==> src/rtl/fsm_output_trace_capture.sv <==
// Change recorder for a control FSM output vector: emits timestamped
// BASELINE / CHANGE / WRAP records into a show-ahead FIFO drained by a
// valid/ready stream, with sticky overflow and a saturating drop counter.
module fsm_output_trace_capture #(
    parameter int unsigned VEC_W = 32,
    parameter int unsigned TS_W  = 16,
    parameter int unsigned DEPTH = 8
) (
    input  logic                          clk,
    input  logic                          rst,
    input  logic                          en,
    input  logic                          clr,
    input  logic [VEC_W-1:0]              vec_in,
    output logic                          out_valid,
    input  logic                          out_ready,
    output logic [2+TS_W+VEC_W-1:0]       out_data,
    output logic [$clog2(DEPTH):0]        level,
    output logic                          overflow,
    output logic [7:0]                    drop_cnt
);

    localparam int unsigned DW = 2 + TS_W + VEC_W;
    localparam int unsigned AW = $clog2(DEPTH);
    localparam int unsigned LW = AW + 1;

    localparam logic [1:0] KIND_CHANGE   = 2'b00;
    localparam logic [1:0] KIND_BASELINE = 2'b01;
    localparam logic [1:0] KIND_WRAP     = 2'b10;

    typedef enum logic [1:0] {
        IDLE,
        ARM,
        RUN
    } state_t;

    state_t            state_q, state_d;
    logic [TS_W-1:0]   ts_q, ts_d;
    logic [VEC_W-1:0]  prev_q, prev_d;
    logic [DW-1:0]     mem_q [DEPTH];
    logic [DW-1:0]     mem_d [DEPTH];
    logic [AW-1:0]     wr_ptr_q, wr_ptr_d;
    logic [AW-1:0]     rd_ptr_q, rd_ptr_d;
    logic [LW-1:0]     count_q, count_d;
    logic              overflow_q, overflow_d;
    logic [7:0]        drop_cnt_q, drop_cnt_d;

    logic              rec_push;
    logic [DW-1:0]     rec_data;
    logic              pop;
    logic              full;
    logic              accept;
    logic              drop;
    logic [AW-1:0]     last_ptr;

    // Next-state and record generation: at most one record per edge.
    always_comb begin
        state_d  = state_q;
        ts_d     = ts_q;
        prev_d   = prev_q;
        rec_push = 1'b0;
        rec_data = '0;
        case (state_q)
            IDLE: begin
                ts_d = '0;
                if (en) state_d = ARM;
            end
            ARM: begin
                rec_push = 1'b1;
                rec_data = {KIND_BASELINE, {TS_W{1'b0}}, vec_in};
                prev_d   = vec_in;
                ts_d     = TS_W'(1);
                state_d  = en ? RUN : IDLE;
            end
            RUN: begin
                if (!en) begin
                    state_d = IDLE;
                    ts_d    = '0;
                end else begin
                    ts_d = ts_q + TS_W'(1);
                    if (vec_in != prev_q) begin
                        rec_push = 1'b1;
                        rec_data = {KIND_CHANGE, ts_q, vec_in};
                        prev_d   = vec_in;
                    end else if (ts_q == '1) begin
                        rec_push = 1'b1;
                        rec_data = {KIND_WRAP, ts_q, prev_q};
                    end
                end
            end
            default: begin
                state_d = IDLE;
                ts_d    = '0;
            end
        endcase
    end

    // FIFO bookkeeping, drop accounting and clear handling.
    always_comb begin
        full     = (count_q == LW'(DEPTH));
        pop      = out_valid && out_ready;
        // A full FIFO still accepts when the head leaves on the same edge;
        // the write slot is the one being vacated.
        accept   = rec_push && (!full || pop);
        drop     = rec_push && full && !pop;
        mem_d    = mem_q;
        wr_ptr_d = wr_ptr_q;
        rd_ptr_d = rd_ptr_q;
        count_d  = count_q;
        if (accept) begin
            mem_d[wr_ptr_q] = rec_data;
            wr_ptr_d        = wr_ptr_q + AW'(1);
        end
        if (pop) rd_ptr_d = rd_ptr_q + AW'(1);
        case ({accept, pop})
            2'b10:   count_d = count_q + LW'(1);
            2'b01:   count_d = count_q - LW'(1);
            default: count_d = count_q;
        endcase
        overflow_d = overflow_q;
        drop_cnt_d = drop_cnt_q;
        if (clr) begin
            overflow_d = 1'b0;
            drop_cnt_d = '0;
        end
        if (drop) begin
            overflow_d = 1'b1;
            if (clr)                     drop_cnt_d = 8'd1;
            else if (drop_cnt_q != 8'hFF) drop_cnt_d = drop_cnt_q + 8'd1;
        end
    end

    // Head output; when empty, show the most recently popped record.
    always_comb begin
        last_ptr  = rd_ptr_q - AW'(1);
        out_valid = (count_q != '0);
        out_data  = out_valid ? mem_q[rd_ptr_q] : mem_q[last_ptr];
        level     = count_q;
        overflow  = overflow_q;
        drop_cnt  = drop_cnt_q;
    end

    // State register with asynchronous reset that also flushes the FIFO.
    always_ff @(posedge clk or posedge rst) begin
        if (rst) begin
            state_q    <= IDLE;
            ts_q       <= '0;
            prev_q     <= '0;
            wr_ptr_q   <= '0;
            rd_ptr_q   <= '0;
            count_q    <= '0;
            overflow_q <= 1'b0;
            drop_cnt_q <= '0;
            for (int unsigned i = 0; i < DEPTH; i++) mem_q[i] <= '0;
        end else begin
            state_q    <= state_d;
            ts_q       <= ts_d;
            prev_q     <= prev_d;
            wr_ptr_q   <= wr_ptr_d;
            rd_ptr_q   <= rd_ptr_d;
            count_q    <= count_d;
            overflow_q <= overflow_d;
            drop_cnt_q <= drop_cnt_d;
            mem_q      <= mem_d;
        end
    end

endmodule

==> config.mk <==
export PLATFORM = asap7
export DESIGN_NAME = fsm_output_trace_capture
export DESIGN_NICKNAME = d
export VERILOG_FILES = /design/src/rtl/fsm_output_trace_capture.sv
export SDC_FILE = /design/constraint.sdc
export NUM_CORES = 1
export LEC_CHECK = 0
export BUFFER_PORTS_ARGS = -buffer_cell BUFx3_ASAP7_75t_R
export CAP_MARGIN = 0
export CORE_UTILIZATION = 35
export CORNER = TC
export DETAILED_ROUTE_END_ITERATION = 10
export GPL_TIMING_DRIVEN = 0
export PLACE_DENSITY = 0.59
export SYNTH_ARGS = -nofsm -noshare
export SYNTH_HDL_FRONTEND = slang
export SYNTH_SLANG_ARGS = --single-unit
==> constraint.sdc <==
# times in ps, capacitances in fF
create_clock -name clk -period 2190 [get_ports clk]
set_input_delay 438 -clock clk [delete_from_list [all_inputs] [get_ports clk]]
set_output_delay 438 -clock clk [all_outputs]
set_load 1 [all_outputs]
==> results of run 1 <==
## metal layers
layer	vias up	wire length, um	part of all wire (%)
M1	11254	-	-
M2	19641	5270	37
M3	2799	6850	48
M4	194	1940	14
M5	4	242	1.7
M6	2	2	0.014
M7	-	0	0
## worst min-delay path by stage
stage | endpoint | start | cells past startpoint
6_report | overflow$_DFFE_PP0P_ | overflow$_DFFE_PP0P_ | 1
3_3_place_gp | overflow$_DFFE_PP0P_ | overflow$_DFFE_PP0P_ | 1
2_1_floorplan | overflow$_DFFE_PP0P_ | overflow$_DFFE_PP0P_ | 1
3_5_place_dp | overflow$_DFFE_PP0P_ | overflow$_DFFE_PP0P_ | 1
5_1_grt | overflow$_DFFE_PP0P_ | overflow$_DFFE_PP0P_ | 1
4_1_cts | overflow$_DFFE_PP0P_ | overflow$_DFFE_PP0P_ | 1
## cell type report
type | instances | area share (%)
multi-input combinational | 2103 | 44.6
sequential | 469 | 37.5
buffer | 269 | 4.65
tie | 469 | 4.32
timing repair buffer | 109 | 2.62
clock buffer | 40 | 2.27
tap | 318 | 1.95
inverter | 190 | 1.76
clock inverter | 14 | 0.387
## power by group
part | switching (mW) | internal, mW
logic | 0.500 | 0.565
registers | 0.120 | 0.429
clock network | 0.102 | 0.107
total | 0.721 | 1.10
## cell usage after synthesis, drive strengths merged, types with 3 or more instances
master,n
INV,190
OR4,32
XOR2,34
OAI21,78
AO21,309
NAND2,444
NOR2,44
OA22,17
AO22,32
AND2,219
AOI21,13
DFFASRHQN,469
OA222,83
AND4,8
AND3,82
OR2,40
OA21,381
XNOR2,6
AO31,3
AND5,4
BUF,269
OA211,172
OR5,4
OR3,92
## registers in the layout, indices dropped and copies added (netlist names)
| name | flops |
|---|---|
| ts_q | 16 |
| wr_ptr_q | 3 |
| state_q | 2 |
| drop_cnt | 8 |
| prev_q | 32 |
| mem_q | 400 |
| rd_ptr_q | 3 |
| level | 4 |
| overflow | 1 |
## per-stage QoR
step,TNS [ps],area (um2),worst slack [ps],utilization (%)
after detailed placement,0,462,1325,39.0
final,0,475,1234,40.1
after CTS,0,475,1239,40.1
after global routing,0,475,1227,40.1
after floorplan,0,440,443,-
after global placement,-87.7,458,-3.68,38.7
## logic make-up (layout without fill, tap and decap cells)
kind of cell,Yosys count,in the layout,synth area share [%]
xor+xnor,40,40,1.53
flops,469,469,42.3
simple gates,970,970,20.5
other cells,1,469,0.0104
compound gates,1092,1092,28.4
fa+ha+maj,1,1,0.0486
buf+inv,459,622,7.24
==> key figures, run 1 <==
Yosys
  – Seq/Total Area, Yosys: 42.3%
  – Seq cells post-synth: 469
  – Ranking of synthesized cells by area: DFFASRHQNx1 (42%), OA21x2 (9.3%), NAND2x1 (9.2%)
  – Primary FF master, synth: DFFASRHQNx1
  – Synth top area share: 42.3%
  – Post-Syn Area: 420 um2
  – FFs w/ async S/R, synth: 100%
  – Synth unique cells: 37
  – Mapped Cells: 3,032
  – Avg Synthesized Cell Area: 0.138 um2
  – Synth area leader: DFFASRHQNx1
  – Ys Warns: 1

Drt
  – Routed Antenna Nets: 0
  – DRT iter0 DRCs: 931
  – Drt drc: 0
  – DRT Wirelength: 14,300 um
  – DR WL/cell: 3.59 um
  – TritonRoute pass-1 iters: 4
  – Drt via density: 8.51
  – Routed vias: 33,894

Timing
  – Max Slew Vio Count: 0
  – Maximum clock frequency: 1.05 GHz
  – Setup violations, final: 0
  – Slew HR: 55.1%
  – Final period utilization: 43.7%
  – Final hold violations: 0
  – RSZ-0062 raised after global routing: false
  – Worst Tran Pin Value: 144 ps
  – Post-route minimum period: 956 ps
  – Worst clock skew: 15.0 ps
  – Hold Slack: 56.8 ps

Pwr
  – Maximum VDD drop: 997 uV
  – Lkg Pwr: 332 nW
  – Total Power: 1.82 mW
  – Pwr dens: 3840 nW/um2

Worst setup path
  – Crit path top cell by count: BUFx2
  – R2R Setup Slk: 1670 ps
  – Worst setup endpoint: out_data[47]
  – CP max FO: 10
  – CP Capture Type: output pin
  – Crit path buf inv count: 4
  – Critical Path RT: 1752 ps
  – Critical path class: register to output pin
  – Crit path from: level[0]$_DFFE_PP0P_
  – Worst R2R Path Depth: 10
  – Worst path depth: 7
  – Reg-to-reg startpoint: ts_q[2]$_DFF_PP0_
  – CP top delay family: buffers and inverters
  – CP Cell Sequence: AND3x1 -> AND2x2 -> INVx1 -> BUFx2 -> BUFx2 -> OAI21x1 -> BUFx3
  – Worst setup SP type: register
  – Worst reg2reg path endpoint: mem_q[231]$_DFFE_PP0P_
  – WP data arrival: 518 ps
  – Max incr delay on CP: 73 ps
  – Slowest library cell on the worst path: DFFASRHQNx1

GRT
  – Number of global-route vias before repair: 27,581
  – Global-route M3 utilization: 24.7%
  – First-pass GRT wire length: 19,600 um
  – Pin count of the biggest net entering global routing: 60
  – Global Route M4 Usage: 4.01%
  – Global Route Usage Sum: 12.3%
  – Remaining Overflow, GRT: 0
  – GR peak layer: M2
  – M2 Usage GRT: 30.0%

Clock network
  – H-tree depth: 1
  – Clk root buf: BUFx8
  – Clock Path Buffers: 3
  – TritonCTS buffer count: 29
  – Hold Buf Count CTS: 0
  – Post-CTS Resized: 0
  – Clock Latency Late Sink: 111 ps
  – Clk sink count: 469
  – Post-CTS Setup Inserts: 0
  – CTS tree: done
  – Clock Pin Slew Worst Setup and Hold Paths: 18 ps

Placement
  – RePlAce Congestion: 0.613
  – DP HPWL: 10,200 um
  – Placed cell count: 3,927
  – Port Buffers: 100

Layout
  – Final net count: 3,678
  – Multi-input gate area: 212 um2
  – Final Non-Filler Cells: 3,981
  – Fill cell count: 5,956
  – Commonest non-fill, non-tap cells in the layout: DFFASRHQNx1 (469), TIEHIx1 (469), NAND2x1 (443), OA21x2 (381), AO21x1 (308)
  – Area Growth Syn to Fin: 13.1%
  – Ant diodes: 0
  – FF/Latch Area: 178 um2
  – Share of cells above drive strength 1: 38.0%

Job
  – Max cap viols: 0

Floorplan
  – Core Region: 1190 um2
  – Boundary Pins: 101
  – Initial Util: 35.4%
  – Row count: 127
  – Die extent in x: 36.6 um
  – Die H: 36.6 um
  – Die Area: 1340 um2

Outcome
  – Status: completed

Min path
  – Worst hold path type: register to register
Power figures use the tool's default switching activity.
==> run 2: changes to the inputs <==
--- a/config.mk
+++ b/config.mk
@@ -5,6 +5,7 @@
 export SDC_FILE = /design/constraint.sdc
 export NUM_CORES = 1
 export LEC_CHECK = 0
+export ABC_AREA = 1
 export BUFFER_PORTS_ARGS = -buffer_cell BUFx3_ASAP7_75t_R
 export CAP_MARGIN = 0
 export CORE_UTILIZATION = 35
==> constraint.sdc (replaced) <==
# times in ps, capacitances in fF
create_clock -name clk -period 980 [get_ports clk]
set_input_delay 196 -clock clk [delete_from_list [all_inputs] [get_ports clk]]
set_output_delay 196 -clock clk [all_outputs]
set_load 1 [all_outputs]
==> run 2 against run 1 <==
Synthesized cell count increased by 22%; sequential share of layout area decreased by 3.8 points; flip-flop and latch count unchanged; die area increased by 12%; cell count increased by 17%; critical path depth increased by 2; critical path type unchanged; largest cell class unchanged.
==> key figures, run 2 <==
Yosys
  – Avg Synthesized Cell Area: 0.128 um2
  – Mapped Cells: 3,694
  – Synth area leader: DFFASRHQNx1
  – Seq cells post-synth: 469
  – Ys Warns: 1
  – Primary FF master, synth: DFFASRHQNx1
  – FFs w/ async S/R, synth: 100%
  – Post-Syn Area: 474 um2
  – Seq/Total Area, Yosys: 37.5%
  – Synth top area share: 37.5%
  – Synth top cells by count: NOR2x1 (662), DFFASRHQNx1 (469), AO21x1 (411), INVx1 (411), AOI21x1 (326)
  – Synth unique cells: 34
  – Ranking of synthesized cells by area: DFFASRHQNx1 (37%), NOR2x1 (12%), AOI21x1 (8.0%)
  – Count leader, synth: NOR2x1

Min path
  – Hold Startpoint: prev_q[21]$_DFFE_PP0P_
  – Hold endpoint: prev_q[21]$_DFFE_PP0P_
  – WHS Path Cells: 1
  – Worst hold path type: register to register

Clock network
  – Clock Path Buffers: 3
  – Clock Pin Slew Worst Setup and Hold Paths: 21 ps
  – CTS tree: done
  – H-tree depth: 1
  – Clk root buf: BUFx8
  – Hold Buf Count CTS: 0
  – TritonCTS buffer count: 29
  – Post-CTS Resized: 0
  – Clock Latency Late Sink: 110 ps
  – Clk sink count: 469
  – Post-CTS Setup Inserts: 0

Layout
  – Final core utilization: 39.1%
  – Area Growth Syn to Fin: 11.3%
  – Largest regs: mem_q: 400 flops, prev_q: 32 flops, ts_q: 16 flops
  – Top reg by flops: mem_q
  – Final net count: 4,336
  – Commonest non-fill, non-tap cell in the layout: NOR2x1
  – Ant diodes: 0
  – Final instance area: 528 um2
  – Fill cell count: 6,952
  – Multi-input gate area: 256 um2
  – FF/Latch Area: 178 um2
  – Commonest non-fill, non-tap cells in the layout: NOR2x1 (662), DFFASRHQNx1 (469), TIEHIx1 (469), AO21x1 (411), INVx1 (410)
  – Share of cells above drive strength 1: 18.8%
  – Max FFs per register: 400

Worst setup path
  – WP data arrival: 582 ps
  – Crit path buf inv count: 5
  – Max incr delay on CP: 75 ps
  – Critical path class: register to output pin
  – Crit path top cell by count: BUFx2
  – Worst R2R Path Depth: 14
  – Critical Path RT: 784 ps
  – CP top delay family: buffers and inverters
  – Worst reg2reg path endpoint: mem_q[340]$_DFFE_PP0P_
  – Worst setup SP type: register
  – CP Cell Sequence: BUFx2 -> NOR2x1 -> NOR2x1 -> INVx1 -> BUFx2 -> BUFx2 -> OA211x2 -> OAI21x1 -> BUFx3
  – Reg-to-reg startpoint: prev_q[16]$_DFFE_PP0P_
  – R2R Setup Slk: 429 ps
  – CP max FO: 10
  – CP Capture Type: output pin
  – Slowest library cell on the worst path: INVx1

Outcome
  – Status: completed

Drt
  – Drt via density: 8.65
  – Routed Antenna Nets: 0
  – DRT Wirelength: 19,100 um
  – DRT iter0 DRCs: 1,042
  – Routed vias: 40,294
  – DR WL/cell: 4.10 um
  – Drt drc: 0
  – TritonRoute pass-1 iters: 4

Timing
  – Maximum clock frequency: 1.28 GHz
  – Post-route minimum period: 778 ps
  – Final hold violations: 0
  – Final period utilization: 79.4%
  – Worst clock skew: 11.9 ps
  – Max Slew Vio Count: 0
  – Setup violations, final: 0
  – Setup TNS: 0 ps
  – RSZ-0062 raised after global routing: false
  – Slew HR: 18.5%
  – Worst Tran Pin Value: 261 ps
  – Hold Slack: 64.1 ps

GRT
  – Number of global-route vias before repair: 32,338
  – Global Route M4 Usage: 6.95%
  – GR peak layer: M2
  – Pin count of the biggest net entering global routing: 94
  – First-pass GRT wire length: 25,200 um
  – Remaining Overflow, GRT: 0
  – Global-route M3 utilization: 28.8%
  – M2 Usage GRT: 32.2%
  – Global Route Usage Sum: 14.6%

Pwr
  – Total Power: 4.45 mW
  – Pwr dens: 8440 nW/um2
  – Maximum VDD drop: 3150 uV
  – Lkg Pwr: 342 nW

Placement
  – DP Area: 516 um2
  – Port Buffers: 100
  – RePlAce Congestion: 0.668
  – DP HPWL: 13,400 um

Floorplan
  – Initial Util: 35.1%
  – Die extent in x: 38.8 um
  – Die Area: 1510 um2
  – Die H: 38.8 um
  – Boundary Pins: 101
  – Core Region: 1350 um2
  – Row count: 136

Job
  – Max cap viols: 0
run 2: cell count changes in the layout (fill, tap and decap cells not counted), moves of 120 or more:
cell / previous run / this run
AND2x2: 216 / 23
AOI21x1: 13 / 326
INVx1: 189 / 410
NAND2x1: 443 / 267
NOR2x1: 44 / 662
OA211x2: 172 / 52
OA21x2: 381 / 212
run 2: worst max-delay path by stage:
stage / from / end / depth (start not counted)
2_1_floorplan: rst / drop_cnt[0]$_DFF_PP0_ / 1
3_3_place_gp: rst / mem_q[323]$_DFFE_PP0P_ / 2
3_5_place_dp: vec_in[17] / mem_q[19]$_DFFE_PP0P_ / 14
4_1_cts: rd_ptr_q[0]$_DFFE_PP0P_ / out_data[28] / 9
5_1_grt: rd_ptr_q[0]$_DFFE_PP0P_ / out_data[44] / 9
6_report: rd_ptr_q[0]$_DFFE_PP0P_ / out_data[31] / 9
run 2: cell type report:
type | count | share of cell area [%]
multi-input combinational | 2513 | 48.5
sequential | 469 | 33.7
buffer | 297 | 4.18
tie | 469 | 3.89
inverter | 414 | 3.46
clock buffer | 42 | 2.12
timing repair buffer | 105 | 2.07
tap | 341 | 1.88
clock inverter | 9 | 0.188
run 2: worst register-to-register path: cells and delay by family, from the launching register on:
| kind | cells | stage delay [ps] |
|---|---|---|
| XOR/XNOR | 1 | 38 |
| AND/OR/NAND/NOR | 7 | 151 |
| flip-flops | 1 | 75 |
| AO/OA/AOI/OAI | 3 | 119 |
| buffers and inverters | 3 | 138 |
run 2: cells by family after synthesis:
family	count (synthesis)	synth area share [%]
adders and majority gates	1	0.0430
and+or+nand+nor	1135	22.0
other	1	0.00922
DFF	469	37.5
xor gates and xnor gates	42	1.42
buffers and inverters	711	8.48
AOI/OAI and AO/OA	1335	30.5
run 2: where the power goes:
part | switching [mW] | leakage (nW) | internal (mW)
sequential | 0.182 | 79.3 | 0.904
combinational | 1.79 | 245 | 1.11
clock | 0.226 | 18.3 | 0.244
total | 2.19 | 342 | 2.26
run 2: through the flow:
step / worst slack (ps) / std cells
after floorplan: 137 / 4162
after global placement: -168 / 4603
after detailed placement: 304 / 4608
after CTS: 224 / 4659
after global routing: 207 / 4659
final: 202 / 4659
run 2: routing by layer:
metal | vias to the layer above | wire length, um
M5 | 80 | 710
M6 | 31 | 79
M1 | 12967 | -
M7 | - | 62
M4 | 549 | 3190
M2 | 22786 | 6170
M3 | 3881 | 8910
==> run 3: changes to the inputs <==
--- a/config.mk
+++ b/config.mk
@@ -5,14 +5,14 @@
 export SDC_FILE = /design/constraint.sdc
 export NUM_CORES = 1
 export LEC_CHECK = 0
-export ABC_AREA = 1
+export ABC_AREA = 0
 export BUFFER_PORTS_ARGS = -buffer_cell BUFx3_ASAP7_75t_R
 export CAP_MARGIN = 0
 export CORE_UTILIZATION = 35
 export CORNER = TC
 export DETAILED_ROUTE_END_ITERATION = 10
 export GPL_TIMING_DRIVEN = 0
-export PLACE_DENSITY = 0.59
+export PLACE_DENSITY = 0.61
 export SYNTH_ARGS = -nofsm -noshare
 export SYNTH_HDL_FRONTEND = slang
 export SYNTH_SLANG_ARGS = --single-unit
==> constraint.sdc (replaced) <==
# times in ps, capacitances in fF
create_clock -name clk -period 640 [get_ports clk]
set_input_delay 128 -clock clk [delete_from_list [all_inputs] [get_ports clk]]
set_output_delay 128 -clock clk [all_outputs]
set_load 1 [all_outputs]
==> run 3 against run 2 <==
Hold slack lost 40 ps; first-iteration DRC count is 15% lower; clock-buffer cell count is 3 higher; largest power group unchanged; design area is 11% lower; routed wire length shrank 26%; non-clock buffer count down 29; sequential power rose by 72%.
==> key figures, run 3 (synthesis results as in run 1) <==
Clock network
  – Clk sink count: 469
  – TritonCTS buffer count: 28
  – Clk root buf: BUFx8
  – CTS tree: done
  – Clock Path Buffers: 3
  – Clock Pin Slew Worst Setup and Hold Paths: 17 ps
  – H-tree depth: 1
  – Clock Latency Late Sink: 110 ps
  – Hold Buf Count CTS: 0

Worst setup path
  – Crit path top cell by count: BUFx2
  – Worst path depth: 8
  – Crit path buf inv count: 4
  – Critical Path RT: 512 ps
  – Critical path class: register to output pin
  – Slowest library cell on the worst path: DFFASRHQNx1
  – CP Cell Sequence: BUFx2 -> AND3x1 -> BUFx2 -> BUFx2 -> AO21x1 -> AOI21x1 -> AO21x1 -> BUFx3
  – Worst R2R Path Depth: 9
  – R2R Setup Slk: 123 ps
  – Reg-to-reg startpoint: ts_q[2]$_DFF_PP0_
  – Worst setup SP type: register
  – CP top delay family: buffers and inverters
  – WP data arrival: 497 ps
  – Crit path from: rd_ptr_q[0]$_DFFE_PP0P_
  – Worst setup endpoint: out_data[26]
  – Max incr delay on CP: 72 ps
  – Worst reg2reg path endpoint: mem_q[57]$_DFFE_PP0P_
  – CP Capture Type: output pin
  – CP max FO: 10

Drt
  – Routed Antenna Nets: 0
  – Drt via density: 8.52
  – Routed vias: 33,869
  – DRT iter0 DRCs: 885
  – DRT Wirelength: 14,100 um
  – DR WL/cell: 3.56 um
  – TritonRoute pass-1 iters: 4
  – Drt drc: 0

Pwr
  – Clock power share: 11.2%
  – Lkg Pwr: 328 nW
  – Cell Int Power: 3.76 mW
  – Psw: 2.44 mW
  – Power share of the combinational group: 58.6%
  – Reg power frac: 30.2%
  – Total Power: 6.21 mW
  – Pwr dens: 13,100 nW/um2
  – Maximum VDD drop: 4090 uV
  – Net Sw Frac: 39.4%

Floorplan
  – Die Area: 1340 um2
  – Die extent in x: 36.6 um
  – Boundary Pins: 101
  – Row count: 127
  – Initial Util: 35.4%
  – Core Region: 1190 um2
  – Die H: 36.6 um

Placement
  – Port Buffers: 100
  – RePlAce Congestion: 0.615
  – Placed cell count: 3,922
  – DP Area: 460 um2
  – Setup Slack @ Placement: 85.1 ps
  – DP HPWL: 10,000 um

Min path
  – Worst hold path type: input port to asynchronous set/reset pin

Layout
  – Final net count: 3,672
  – FF/Latch Area: 178 um2
  – Commonest non-fill, non-tap cells in the layout: DFFASRHQNx1 (469), TIEHIx1 (469), NAND2x1 (443), OA21x2 (381), AO21x1 (308)
  – Ant diodes: 0
  – Multi-input gate area: 212 um2
  – Area Growth Syn to Fin: 12.4%
  – Final instance area: 472 um2
  – Top reg by flops: mem_q
  – Largest regs: mem_q: 400 flops, prev_q: 32 flops, ts_q: 16 flops
  – Fill cell count: 5,975
  – Share of cells above drive strength 1: 37.9%
  – Final Non-Filler Cells: 3,973
  – Max FFs per register: 400
  – Final core utilization: 39.8%

Timing
  – Worst Tran Pin Value: 251 ps
  – Final hold violations: 0
  – Setup violations, final: 0
  – Final period utilization: 97.6%
  – Setup TNS: 0 ps
  – Hold Slack: 24.4 ps
  – RSZ-0062 raised after global routing: false
  – Post-route minimum period: 625 ps
  – Maximum clock frequency: 1.60 GHz
  – Worst clock skew: 15.2 ps
  – Slew HR: 21.7%
  – Final worst setup slack: 15.3 ps
  – Max Slew Vio Count: 0

GRT
  – Number of global-route vias before repair: 27,692
  – Pin count of the biggest net entering global routing: 117
  – Global Route Usage Sum: 12.2%
  – Remaining Overflow, GRT: 0
  – First-pass GRT wire length: 19,400 um

Outcome
  – Status: completed

Job
  – Max cap viols: 0
## run 3: power by group through the flow
stage          combinational (mW)  sequential, mW  clock, mW
2_1_floorplan                2.86            1.83          0
3_3_place_gp                 3.57            1.90          0
3_5_place_dp                 3.59            1.88          0
4_1_cts                      3.60            1.87      0.694
5_1_grt                      3.75            1.90      0.719
6_report                     3.64            1.88      0.693
## run 3: how the worst min path moves through the flow
stage                             to  slack, ps  cells after the start
3_3_place_gp    overflow$_DFFE_PP0P_         57                      1
3_5_place_dp    overflow$_DFFE_PP0P_         58                      1
6_report       prev_q[9]$_DFFE_PP0P_         24                      2
5_1_grt        prev_q[9]$_DFFE_PP0P_         19                      2
4_1_cts        prev_q[9]$_DFFE_PP0P_         23                      2
2_1_floorplan   overflow$_DFFE_PP0P_         55                      1
## run 3: per-layer routing
layer  global-route usage, %  share of wire (%)  wire (um)  up-vias
M1                         -                  -          -    11240
M2                      29.4                 37       5190    19596
M3                      24.2                 47       6640     2790
M4                      4.23                 14       1980      229
M5                      1.65                2.3        318       12
M6                         0              0.050          7        2
M7                         0              0.014          2        -
## run 3: layout make-up
cell class	count	area share (%)
Multi-Input combinational cell	2103	44.8
Buffer	269	4.68
Tie cell	469	4.35
Sequential cell	469	37.7
Inverter	190	1.79
Tap cell	318	1.96
Clock buffer	45	2.35
Clock inverter	6	0.164
Timing Repair Buffer	104	2.22
## run 3: timing repair
| action | CTS | global route |
|---|---|---|
| endpoints found under the setup margin | 1 | 2 |
| gates resized for setup | 1 | 1 |
| setup buffers | 0 | 0 |
| gates cloned | 0 | 0 |
## run 3: worst register-to-register path: stages, from the launching register on
cell,delay (ps)
DFFASRHQNx1,83
OR5x1,52
BUFx3,26
OR4x2,62
OR4x1,53
BUFx6f,26
NOR2x1,22
BUFx2,43
AO22x1,71
OA21x2,51
